File: config.mk
export PLATFORM = asap7
export DESIGN_NAME = uart_tx_arbiter_flat
export DESIGN_NICKNAME = d
export VERILOG_FILES = /design/src/rtl/uart_pkg.sv /design/src/rtl/uart_tx_arbiter_if.sv /design/src/rtl/uart_tx_arbiter_rr_pick.sv /design/src/rtl/uart_tx_arbiter.sv /design/src/flat_wrapper.sv
export SDC_FILE = /design/constraint.sdc
export NUM_CORES = 1
export LEC_CHECK = 0
export ABC_CLOCK_PERIOD_IN_PS = 600
export BUFFER_PORTS_ARGS = -buffer_cell BUFx2_ASAP7_75t_R
export CORE_ASPECT_RATIO = 0.9
export CORE_MARGIN = 1.2
export CORE_UTILIZATION = 60
export CORNER = TC
export DETAILED_ROUTE_END_ITERATION = 6
export PLACE_DENSITY = 0.95
export RECOVER_POWER = 100
export SYNTH_ARGS = -nofsm -noshare
export SYNTH_HDL_FRONTEND = slang
export SYNTH_SLANG_ARGS = --single-unit
File: constraint.sdc
# times in ps, capacitances in fF
create_clock -name clk -period 600 [get_ports clk]
set_input_delay 30 -clock clk [delete_from_list [all_inputs] [get_ports clk]]
set_output_delay 30 -clock clk [all_outputs]
set_load 1 [all_outputs]
File: src/rtl/uart_pkg.sv
// Shared UART definitions: arbiter state encoding and transmitter frame constants.
package uart_pkg;

  typedef enum logic [2:0] {
    IDLE      = 3'd0,
    START     = 3'd1,
    WAIT_BUSY = 3'd2,
    WAIT_DONE = 3'd3,
    GAP       = 3'd4
  } state_t;

  localparam logic START_BIT = 1'b0;
  localparam logic STOP_BIT  = 1'b1;
  localparam int   DATA_BITS = 8;

endpackage

File: src/rtl/uart_tx_arbiter_if.sv
// Requester and transmitter handshake bundle seen by the UART transmit arbiter.
interface uart_tx_arbiter_if
  import uart_pkg::*;
#(
  parameter int N_REQ = 4
);
  logic [N_REQ-1:0]           req;
  logic [DATA_BITS*N_REQ-1:0] req_data;
  logic [N_REQ-1:0]           ack;
  logic [DATA_BITS-1:0]       tx_byte;
  logic                       tx_start;
  logic                       tx_busy;
  logic [$clog2(N_REQ)-1:0]   owner;
  logic                       active;
  logic                       err_timeout;

  modport master (
    input  req, req_data, tx_busy,
    output ack, tx_byte, tx_start, owner, active, err_timeout
  );

  modport slave (
    output req, req_data, tx_busy,
    input  ack, tx_byte, tx_start, owner, active, err_timeout
  );
endinterface

File: src/rtl/uart_tx_arbiter_rr_pick.sv
// Combinational round-robin picker: first set request after i_last, wrapping to i_last itself.
module rr_pick #(
  parameter int N_REQ = 4
) (
  input  logic [N_REQ-1:0]         i_req,
  input  logic [$clog2(N_REQ)-1:0] i_last,
  output logic [$clog2(N_REQ)-1:0] o_winner,
  output logic                     o_valid
);
  localparam int IW = $clog2(N_REQ);

  always_comb begin : pick
    logic [IW-1:0] w_idx;
    o_winner = '0;
    o_valid  = |i_req;
    w_idx    = '0;
    // Scan farthest-first so the nearest set request after i_last overwrites the rest.
    for (int i = N_REQ; i >= 1; i--) begin
      w_idx = IW'((int'(i_last) + i) % N_REQ);
      if (i_req[w_idx]) o_winner = w_idx;
    end
  end
endmodule

File: src/rtl/uart_tx_arbiter.sv
// Round-robin arbiter sharing one UART transmitter, with per-owner bursts and an idle gap.
module uart_tx_arbiter
  import uart_pkg::*;
#(
  parameter int N_REQ         = 4,
  parameter int MAX_BURST     = 4,
  parameter int GAP_CYCLES    = 16,
  parameter int START_TIMEOUT = 64
) (
  input logic                clk,
  input logic                rst,
  uart_tx_arbiter_if.master  bus
);
  localparam int OW = $clog2(N_REQ);
  localparam int BW = $clog2(MAX_BURST) + 1;
  localparam int GW = $clog2(GAP_CYCLES) + 1;
  localparam int TW = $clog2(START_TIMEOUT) + 1;

  state_t               r_state, w_state_next;
  logic [OW-1:0]        r_owner;
  logic [DATA_BITS-1:0] r_tx_byte;
  logic [BW-1:0]        r_burst;
  logic [GW-1:0]        r_gap;
  logic [TW-1:0]        r_to_cnt;
  logic                 r_err;

  logic [OW-1:0]        w_pick;
  logic                 w_pick_valid;
  logic                 w_grant;
  logic [OW-1:0]        w_grant_idx;
  logic [BW-1:0]        w_burst_next;
  logic                 w_gap_done;
  logic                 w_same_ok;
  logic                 w_to_hit;
  logic [DATA_BITS-1:0] w_bytes [N_REQ];
  logic [N_REQ-1:0]     w_ack;

  for (genvar gi = 0; gi < N_REQ; gi++) begin : g_req
    assign w_bytes[gi] = bus.req_data[gi*DATA_BITS +: DATA_BITS];
    assign w_ack[gi]   = (r_state == START) && (r_owner == OW'(gi));
  end

  rr_pick #(.N_REQ(N_REQ)) u_rr_pick (
    .i_req    (bus.req),
    .i_last   (r_owner),
    .o_winner (w_pick),
    .o_valid  (w_pick_valid)
  );

  // A zero gap still spends one cycle in GAP because the counter loads 0.
  assign w_gap_done = (r_gap <= GW'(1));
  assign w_same_ok  = bus.req[r_owner] && (r_burst < BW'(MAX_BURST - 1));
  assign w_to_hit   = ((r_to_cnt + TW'(1)) == TW'(START_TIMEOUT - 1));

  always_ff @(posedge clk or posedge rst) begin
    if (rst) r_state <= IDLE;
    else     r_state <= w_state_next;
  end

  always_comb begin
    w_state_next = r_state;
    w_grant      = 1'b0;
    w_grant_idx  = w_pick;
    w_burst_next = '0;
    case (r_state)
      IDLE: begin
        if (!bus.tx_busy && w_pick_valid) begin
          w_grant      = 1'b1;
          w_state_next = START;
        end
      end
      START: w_state_next = WAIT_BUSY;
      WAIT_BUSY: begin
        if (bus.tx_busy)   w_state_next = WAIT_DONE;
        else if (w_to_hit) w_state_next = IDLE;
      end
      WAIT_DONE: begin
        if (!bus.tx_busy) w_state_next = GAP;
      end
      GAP: begin
        if (w_gap_done) begin
          if (w_same_ok) begin
            w_grant      = 1'b1;
            w_grant_idx  = r_owner;
            w_burst_next = r_burst + BW'(1);
            w_state_next = START;
          end else if (w_pick_valid) begin
            w_grant      = 1'b1;
            w_state_next = START;
          end else begin
            w_state_next = IDLE;
          end
        end
      end
      default: w_state_next = IDLE;
    endcase
  end

  always_comb begin
    bus.ack         = w_ack;
    bus.tx_start    = (r_state == START);
    bus.active      = (r_state != IDLE);
    bus.tx_byte     = r_tx_byte;
    bus.owner       = r_owner;
    bus.err_timeout = r_err;
  end

  always_ff @(posedge clk or posedge rst) begin
    if (rst) begin
      r_owner   <= OW'(N_REQ - 1);
      r_tx_byte <= '0;
      r_burst   <= '0;
      r_gap     <= '0;
      r_to_cnt  <= '0;
      r_err     <= 1'b0;
    end else begin
      if (w_grant) begin
        r_owner   <= w_grant_idx;
        r_tx_byte <= w_bytes[w_grant_idx];
        r_burst   <= w_burst_next;
      end
      if (r_state == START)
        r_to_cnt <= '0;
      else if (r_state == WAIT_BUSY && !bus.tx_busy && !w_to_hit)
        r_to_cnt <= r_to_cnt + TW'(1);
      if (r_state == WAIT_DONE && !bus.tx_busy)
        r_gap <= GW'(GAP_CYCLES);
      else if (r_state == GAP && !w_gap_done)
        r_gap <= r_gap - GW'(1);
      if (r_state == WAIT_BUSY && !bus.tx_busy && w_to_hit)
        r_err <= 1'b1;
    end
  end
endmodule

File: src/flat_wrapper.sv
// flat-port wrapper written by rule: the top's interface ports become plain ports
module uart_tx_arbiter_flat import uart_pkg::*;
#(
  parameter int N_REQ         = 4,
  parameter int MAX_BURST     = 4,
  parameter int GAP_CYCLES    = 16,
  parameter int START_TIMEOUT = 64
)
  (clk, rst, bus_req, bus_req_data, bus_tx_busy, bus_ack, bus_tx_byte, bus_tx_start, bus_owner, bus_active, bus_err_timeout);
  uart_tx_arbiter_if #(.N_REQ(N_REQ)) bus_i ();
  input logic clk;
  input logic rst;
  input wire logic [$bits(bus_i.req)-1:0] bus_req;
  input wire logic [$bits(bus_i.req_data)-1:0] bus_req_data;
  input wire logic [$bits(bus_i.tx_busy)-1:0] bus_tx_busy;
  output wire logic [$bits(bus_i.ack)-1:0] bus_ack;
  output wire logic [$bits(bus_i.tx_byte)-1:0] bus_tx_byte;
  output wire logic [$bits(bus_i.tx_start)-1:0] bus_tx_start;
  output wire logic [$bits(bus_i.owner)-1:0] bus_owner;
  output wire logic [$bits(bus_i.active)-1:0] bus_active;
  output wire logic [$bits(bus_i.err_timeout)-1:0] bus_err_timeout;
  assign bus_i.req = bus_req;
  assign bus_i.req_data = bus_req_data;
  assign bus_i.tx_busy = bus_tx_busy;
  assign bus_ack = bus_i.ack;
  assign bus_tx_byte = bus_i.tx_byte;
  assign bus_tx_start = bus_i.tx_start;
  assign bus_owner = bus_i.owner;
  assign bus_active = bus_i.active;
  assign bus_err_timeout = bus_i.err_timeout;
  uart_tx_arbiter #(.N_REQ(N_REQ), .MAX_BURST(MAX_BURST), .GAP_CYCLES(GAP_CYCLES), .START_TIMEOUT(START_TIMEOUT)) u_core (.clk(clk), .rst(rst), .bus(bus_i));
endmodule
==> impl_metrics.tcl, run 1 <==
set metrics [dict create \
    status "finished, final reports clean" \
    drcViolationCount 0 \
    grt_max_degree 29 \
    slew_violations 0 \
    max-vdd-ir-drop_v 0.001992 \
    first_global_vias 2430 \
    yosysUniqueCellTypes 33 \
    cts_buffer_depth 2 \
    crit_path_max_fanout 17 \
    tns_ps 0 \
    grt_pass1_wl_um 1090 \
    grt_setup_unrepaired "false" \
    track_usage 0.08636 \
    avgSynthCellArea_um2 0.1228 \
    endpoint_kind "flop" \
    vias 2719 \
    synth-simple-area-share 0.4328 \
    finClkSkew_ps 5.161 \
    synth-warning-count 1 \
    clock_latency_ps 52 \
    synth_xor_area_frac 0.01957 \
    internal-power_w 0.0001847 \
    crit_top_cell "OR3x1" \
    max_cap_viol_count 0 \
    p_leak_nw 26.97 \
    setup_slack_ps 101.9 \
    critPathRequiredTime_ps 637 \
    placedCellCount 386 \
    worstSetupPathType "flop to flop" \
    seqPwrFrac 0.301 \
    cts_resized 0 \
    routedWlPerCell_um 1.731 \
    fp-row-count 25 \
    swShare 0.4548 \
    synthAdderAreaFrac 0 \
    multi_input_area_um2 18.97 \
    min_path_type "primary input to flop" \
    drive_gt1_frac 0.2845 \
    slowest_delay_ps 95 \
    port_buffers 55 \
    finalNetCount 381 \
    design_area_um2 38.51 \
    start_kind "flop" \
    fillCellCount 253 \
    layout.cells.non_filler 391 \
    fin_crit_ps 498.1 \
    slew-limit-headroom 0.4857 \
    cp.arrival_ps 535 \
    post-route-util 0.7387 \
    synth_comb_area_leader "simple AND/OR/NAND/NOR gates" \
    clock-sinks 28 \
    gp_congestion 0.5412 \
    core_region_area_um2 52.12 \
    p_clk_frac 0.080 \
    drtAntennaViolNets 0 \
    yosysSeqAreaShare 0.3238 \
    p_comb_frac 0.619 \
    timing.fmax_mhz 2008 \
    antenna_cells 0 \
    drt_wl_total_um 677 \
    setup_viol 0 \
    worst_slew_pin_slew_ps 164.6 \
    dr.pass1.iters 4 \
    path_cells "INVx1 > OA211x2 > OR3x1 > NAND2x1 > AO21x1 > OR3x1 > AND4x2" \
    dpl-instance-area_um2 38.16 \
    die_area_um2 95.90 \
    p_per_area_nw_per_um2 8796 \
    start_util 0.6288 \
    power.switching_w 0.0001540 \
    hpwl_um 535.7 \
    grt_overflow_total 0 \
    viasPerCell 6.954 \
    pre_cts_slack_ps 155.5 \
    numCtsBuffers 3 \
    synth_area_um2 32.78 \
    clk_pin_slew_ps 47 \
    synth-compound-area-share 0.1286 \
    syn_inst 267 \
    areaGrowthSynthToFinish_pct 17.48 \
    hold_violations 0 \
    io_pins 56 \
    fin_crit_sh 0.8301 \
    h-tree-depth 1 \
    first_iter_violations 66 \
    slowest_stage "AO21x1" \
    die_w_um 10.19 \
    seq_area_um2 10.61 \
    ys_seq_elements 28 \
    cts_tree "done" \
    die_h_um 9.411 \
    root_buffer "BUFx2" \
]
==> path summary, 6_finish.rpt <==
kind                                                    start                            endpoint  slack [ps]  cells past startpoint
setup / recovery              u_core.bus.owner[1]$_DFFE_PP1P_   u_core.bus.tx_byte[3]$_DFFE_PP0P_         102                      7
hold / removal                               bus_req_data[20]   u_core.bus.tx_byte[4]$_DFFE_PP0P_         0.5                      4
setup reg to reg              u_core.bus.owner[1]$_DFFE_PP1P_   u_core.bus.tx_byte[3]$_DFFE_PP0P_         102                      7
hold reg to reg            u_core.bus.err_timeout$_DFFE_PP0P_  u_core.bus.err_timeout$_DFFE_PP0P_          55                      1
max in group asynchronous                                 rst     u_core.bus.owner[1]$_DFFE_PP1P_         525                      3
min in group asynchronous                                 rst   u_core.bus.tx_byte[7]$_DFFE_PP0P_          10                      3
==> placed cells by master, fill, tap and decap left out, drive strengths merged, types with 2 or more instances in the layout <==
cell / count
XNOR2: 2
NOR3: 2
NAND3: 10
OR3: 15
AOI21: 3
DFFASRHQN: 28
OA21: 4
INV: 35
XOR2: 2
AND4: 10
OR5: 2
TIEHI: 28
BUF: 63
NAND2: 20
NOR2: 9
AND3: 27
AND5: 10
AND2: 17
OR4: 17
AO21: 19
OR2: 3
OA211: 4
OAI21: 8
==> power groups by stage <==
stage / registers, W / clock network, W / logic, W
detailed placement: 0.000104 / 0 / 0.000210
global route: 0.000103 / 0.0000285 / 0.000219
CTS: 0.000102 / 0.0000271 / 0.000210
global placement: 0.000103 / 0 / 0.000206
finish: 0.000102 / 0.0000272 / 0.000210
floorplan: 0.0000935 / 0 / 0.000202
==> synthesized netlist by cell type <==
master	n	share of area
AND2x2	17	0.045
AND3x1	27	0.072
AND4x1	9	0.028
AND4x2	1	0.0036
AND5x1	10	0.036
AO21x1	19	0.051
AO22x1	1	0.0040
AO32x1	1	0.0036
AOI21x1	3	0.011
AOI22x1	1	0.0044
BUFx12f	1	0.0080
BUFx2	11	0.024
BUFx3	2	0.0053
BUFx6f	2	0.0089
DFFASRHQNx1	28	0.32
INVx1	34	0.045
INVx2	1	0.0018
NAND2x1	18	0.048
NAND2x2	2	0.0089
NAND3x1	10	0.049
NOR2x1	9	0.024
NOR3x1	2	0.0098
OA211x2	4	0.014
OA21x2	4	0.012
OAI21x1	8	0.028
OR2x2	3	0.0080
OR3x1	14	0.037
OR3x2	1	0.0031
OR4x1	17	0.053
OR5x1	2	0.0071
TIEHIx1	1	0.0013
XNOR2x2	2	0.0098
XOR2x2	2	0.0098
==> cells by family (layout without fill, tap and decap cells) <==
group | count (synthesis) | count (layout)
xor gates and xnor gates | 4 | 4
and+or+nand+nor | 142 | 142
AOI/OAI and AO/OA | 41 | 41
DFF | 28 | 28
buffers and inverters | 51 | 98
other | 1 | 28
==> metal layers <==
| layer | track usage | wire (µm) | part of all wire |
|---|---|---|---|
| M3 | 0.1829 | 351 | 0.52 |
| M5 | 0.01817 | 21 | 0.031 |
| M7 | 0 | 0 | 0 |
| M2 | 0.1820 | 216 | 0.32 |
| M6 | 0 | 0 | 0 |
| M4 | 0.03426 | 88 | 0.13 |
==> registers in the layout, indices dropped and copies added, names as in the netlist <==
name	flops
u_core.r_to_cnt	7
u_core.bus.owner	2
u_core.r_state	3
u_core.r_gap	5
u_core.bus.tx_byte	8
u_core.bus.err_timeout	1
u_core.r_burst	2
==> timing repair <==
action,CTS,global route
hold endpoints to repair,0,1
setup buffers,0,0
hold buffers,0,1
==> per-stage QoR <==
stage,total power (W),hold slack (ps)
2_1_floorplan,0.0002957,47.06
3_3_place_gp,0.0003094,55.51
3_5_place_dp,0.0003133,58.34
4_1_cts,0.0003390,1.149
5_1_grt,0.0003512,0.4243
6_report,0.0003387,0.4970
==> layout make-up <==
type                    count  share of cell area
tie cells                  28             0.03181
inverters                  35             0.03976
multi-input cells         187              0.4926
well taps                  50             0.03786
clock buffers               4             0.01022
flip-flops and latches     28              0.2757
repair buffers             59              0.1121
==> critical path, delay by kind of cell, from the launching register on <==
kind / cells / cell delay (ps)
buffers and inverters: 1 / 43
DFF: 1 / 89
and+or+nand+nor: 4 / 196
AOI/OAI and AO/OA: 2 / 148
(Power assumes the default switching activity.)
==> inputs of run 2 (changes only) <==
ABC_CLOCK_PERIOD_IN_PS = 430   (was 600)
CORE_UTILIZATION = 50   (was 60)
PLACE_DENSITY = 0.9   (was 0.95)
clock period = 430 ps   (was 600 ps; I/O delays follow)
==> impl_metrics.tcl, run 2 (same netlist as run 1, synthesis figures left out) <==
set metrics [dict create \
    hp-start "bus_tx_busy" \
    fillCellCount 334 \
    setup_viol 0 \
    wl_m4_um 86 \
    m4_usage 0.03257 \
    m2_length_um 248 \
    die_area_um2 110.2 \
    status "finished, final reports clean" \
    clk_pin_slew_ps 51 \
    dr.pass1.iters 3 \
    post-route-util 0.6516 \
    r2r_start "u_core.bus.owner[1]$_DFFE_PP1P_" \
    seq_area_um2 10.61 \
    worstSetupPathType "flop to flop" \
    start_kind "flop" \
    vias 2810 \
    worst_slew_pin_slew_ps 129.1 \
    finalNetCount 403 \
    clock-sinks 28 \
    grt_overflow_total 0 \
    m3_length_um 361 \
    die_h_um 10.08 \
    cp.arrival_ps 457 \
    clock_latency_ps 54 \
    fin_crit_sh 0.9687 \
    viasPerCell 6.739 \
    drcViolationCount 0 \
    numCtsBuffers 3 \
    antenna_cells 0 \
    die_w_um 10.93 \
    grt_busiest_layer "M3" \
    critPathRequiredTime_ps 470 \
    max_cap_viol_count 0 \
    p_leak_nw 28.66 \
    cts_tree "done" \
    h-tree-depth 1 \
    cts_buffer_depth 2 \
    drtAntennaViolNets 0 \
    grt_max_degree 29 \
    crit_path_max_fanout 17 \
    grt_pass1_wl_um 1170 \
    root_buffer "BUFx2" \
    hpwl_um 545.9 \
    fp-row-count 27 \
    timing.fmax_mhz 2401 \
    areaGrowthSynthToFinish_pct 22.86 \
    min_path_type "primary input to flop" \
    multi_input_area_um2 19.04 \
    start_util 0.5303 \
    gp_congestion 0.5423 \
    fin_crit_ps 416.6 \
    first_global_vias 2584 \
    core_region_area_um2 61.80 \
    p_per_area_nw_per_um2 12260 \
    slew-limit-headroom 0.5964 \
    use_m2 0.1629 \
    largest_reg_flops 8 \
    routedWlPerCell_um 1.722 \
    io_pins 56 \
    track_usage 0.07901 \
    slew_violations 0 \
    grt_setup_unrepaired "false" \
    first_iter_violations 81 \
    drive_gt1_frac 0.3361 \
    layout_commonest_cell "BUFx2" \
    drt_wl_total_um 718 \
    max-vdd-ir-drop_v 0.003924 \
    final_cell_mix "BUFx2, INVx1, DFFASRHQNx1, TIEHIx1, AND3x1" \
    endpoint_kind "flop" \
    gr-usage-m3 0.1716 \
    hold_violations 0 \
    finClkSkew_ps 5.570 \
    port_buffers 55 \
    tns_ps 0 \
    critical_path.startpoint "u_core.bus.owner[1]$_DFFE_PP1P_" \
]
## run 2: area by class of cell
class                   count  share of cell area
inverters                  35             0.03838
well taps                  54             0.03910
flip-flops and latches     28              0.2636
clock buffers               3            0.005431
clock inverters             1            0.001810
multi-input cells         187              0.4728
tie cells                  28             0.03041
repair buffers             81              0.1484
## run 2: per-layer routing
metal	vias up	part of all wire
M1	1105	-
M2	1480	0.35
M3	201	0.50
M4	24	0.12
M5	0	0.029
M6	0	0
M7	-	0
## run 2: stage by stage
stage	area [µm²]	worst slack [ps]	hold WS (ps)	power [W]	cells
global placement	38.62	36.01	55.61	0.0004409	394
finish	40.27	13.45	2.053	0.0004935	417
global route	40.27	0.7334	0.06257	0.0005142	417
CTS	39.93	15.63	0.006821	0.0004895	412
detailed placement	38.62	30.80	58.38	0.0004458	394
floorplan	33.96	71.60	38.56	0.0004125	294
## run 2: final timing paths
| kind | end | slack (ps) | depth (start not counted) |
|---|---|---|---|
| worst max-delay path | u_core.bus.tx_byte[6]$_DFFE_PP0P_ | 13 | 9 |
| worst min-delay path | u_core.bus.err_timeout$_DFFE_PP0P_ | 2 | 3 |
| worst max register to register | u_core.bus.tx_byte[6]$_DFFE_PP0P_ | 13 | 9 |
| worst min register to register | u_core.bus.err_timeout$_DFFE_PP0P_ | 56 | 1 |
| max in group asynchronous | u_core.bus.owner[1]$_DFFE_PP1P_ | 342 | 4 |
| min in group asynchronous | u_core.bus.tx_byte[0]$_DFFE_PP0P_ | 19 | 4 |
## run 2: power by group
part	switching, W	internal, W	total, W
registers	0.0000317	0.000106	0.000138
logic	0.000167	0.000156	0.000323
clock network	0.0000247	0.00000833	0.0000330
## run 2: timing repair
item                       4_1_cts  5_1_grt
setup buffers                    0        2
setup endpoints to repair        0        3
hold buffers                    14        3
hold endpoints to repair        34        3
resized for setup                0        0
## run 2: worst max-delay path, stage by stage (launching register included)
cell,delay (ps)
DFFASRHQNx1,91
INVx2,29
OA211x2,45
OR3x2,57
NAND2x2,37
AO21x1,26
BUFx3,38
OR3x1,25
AND4x1,29
BUFx2,19
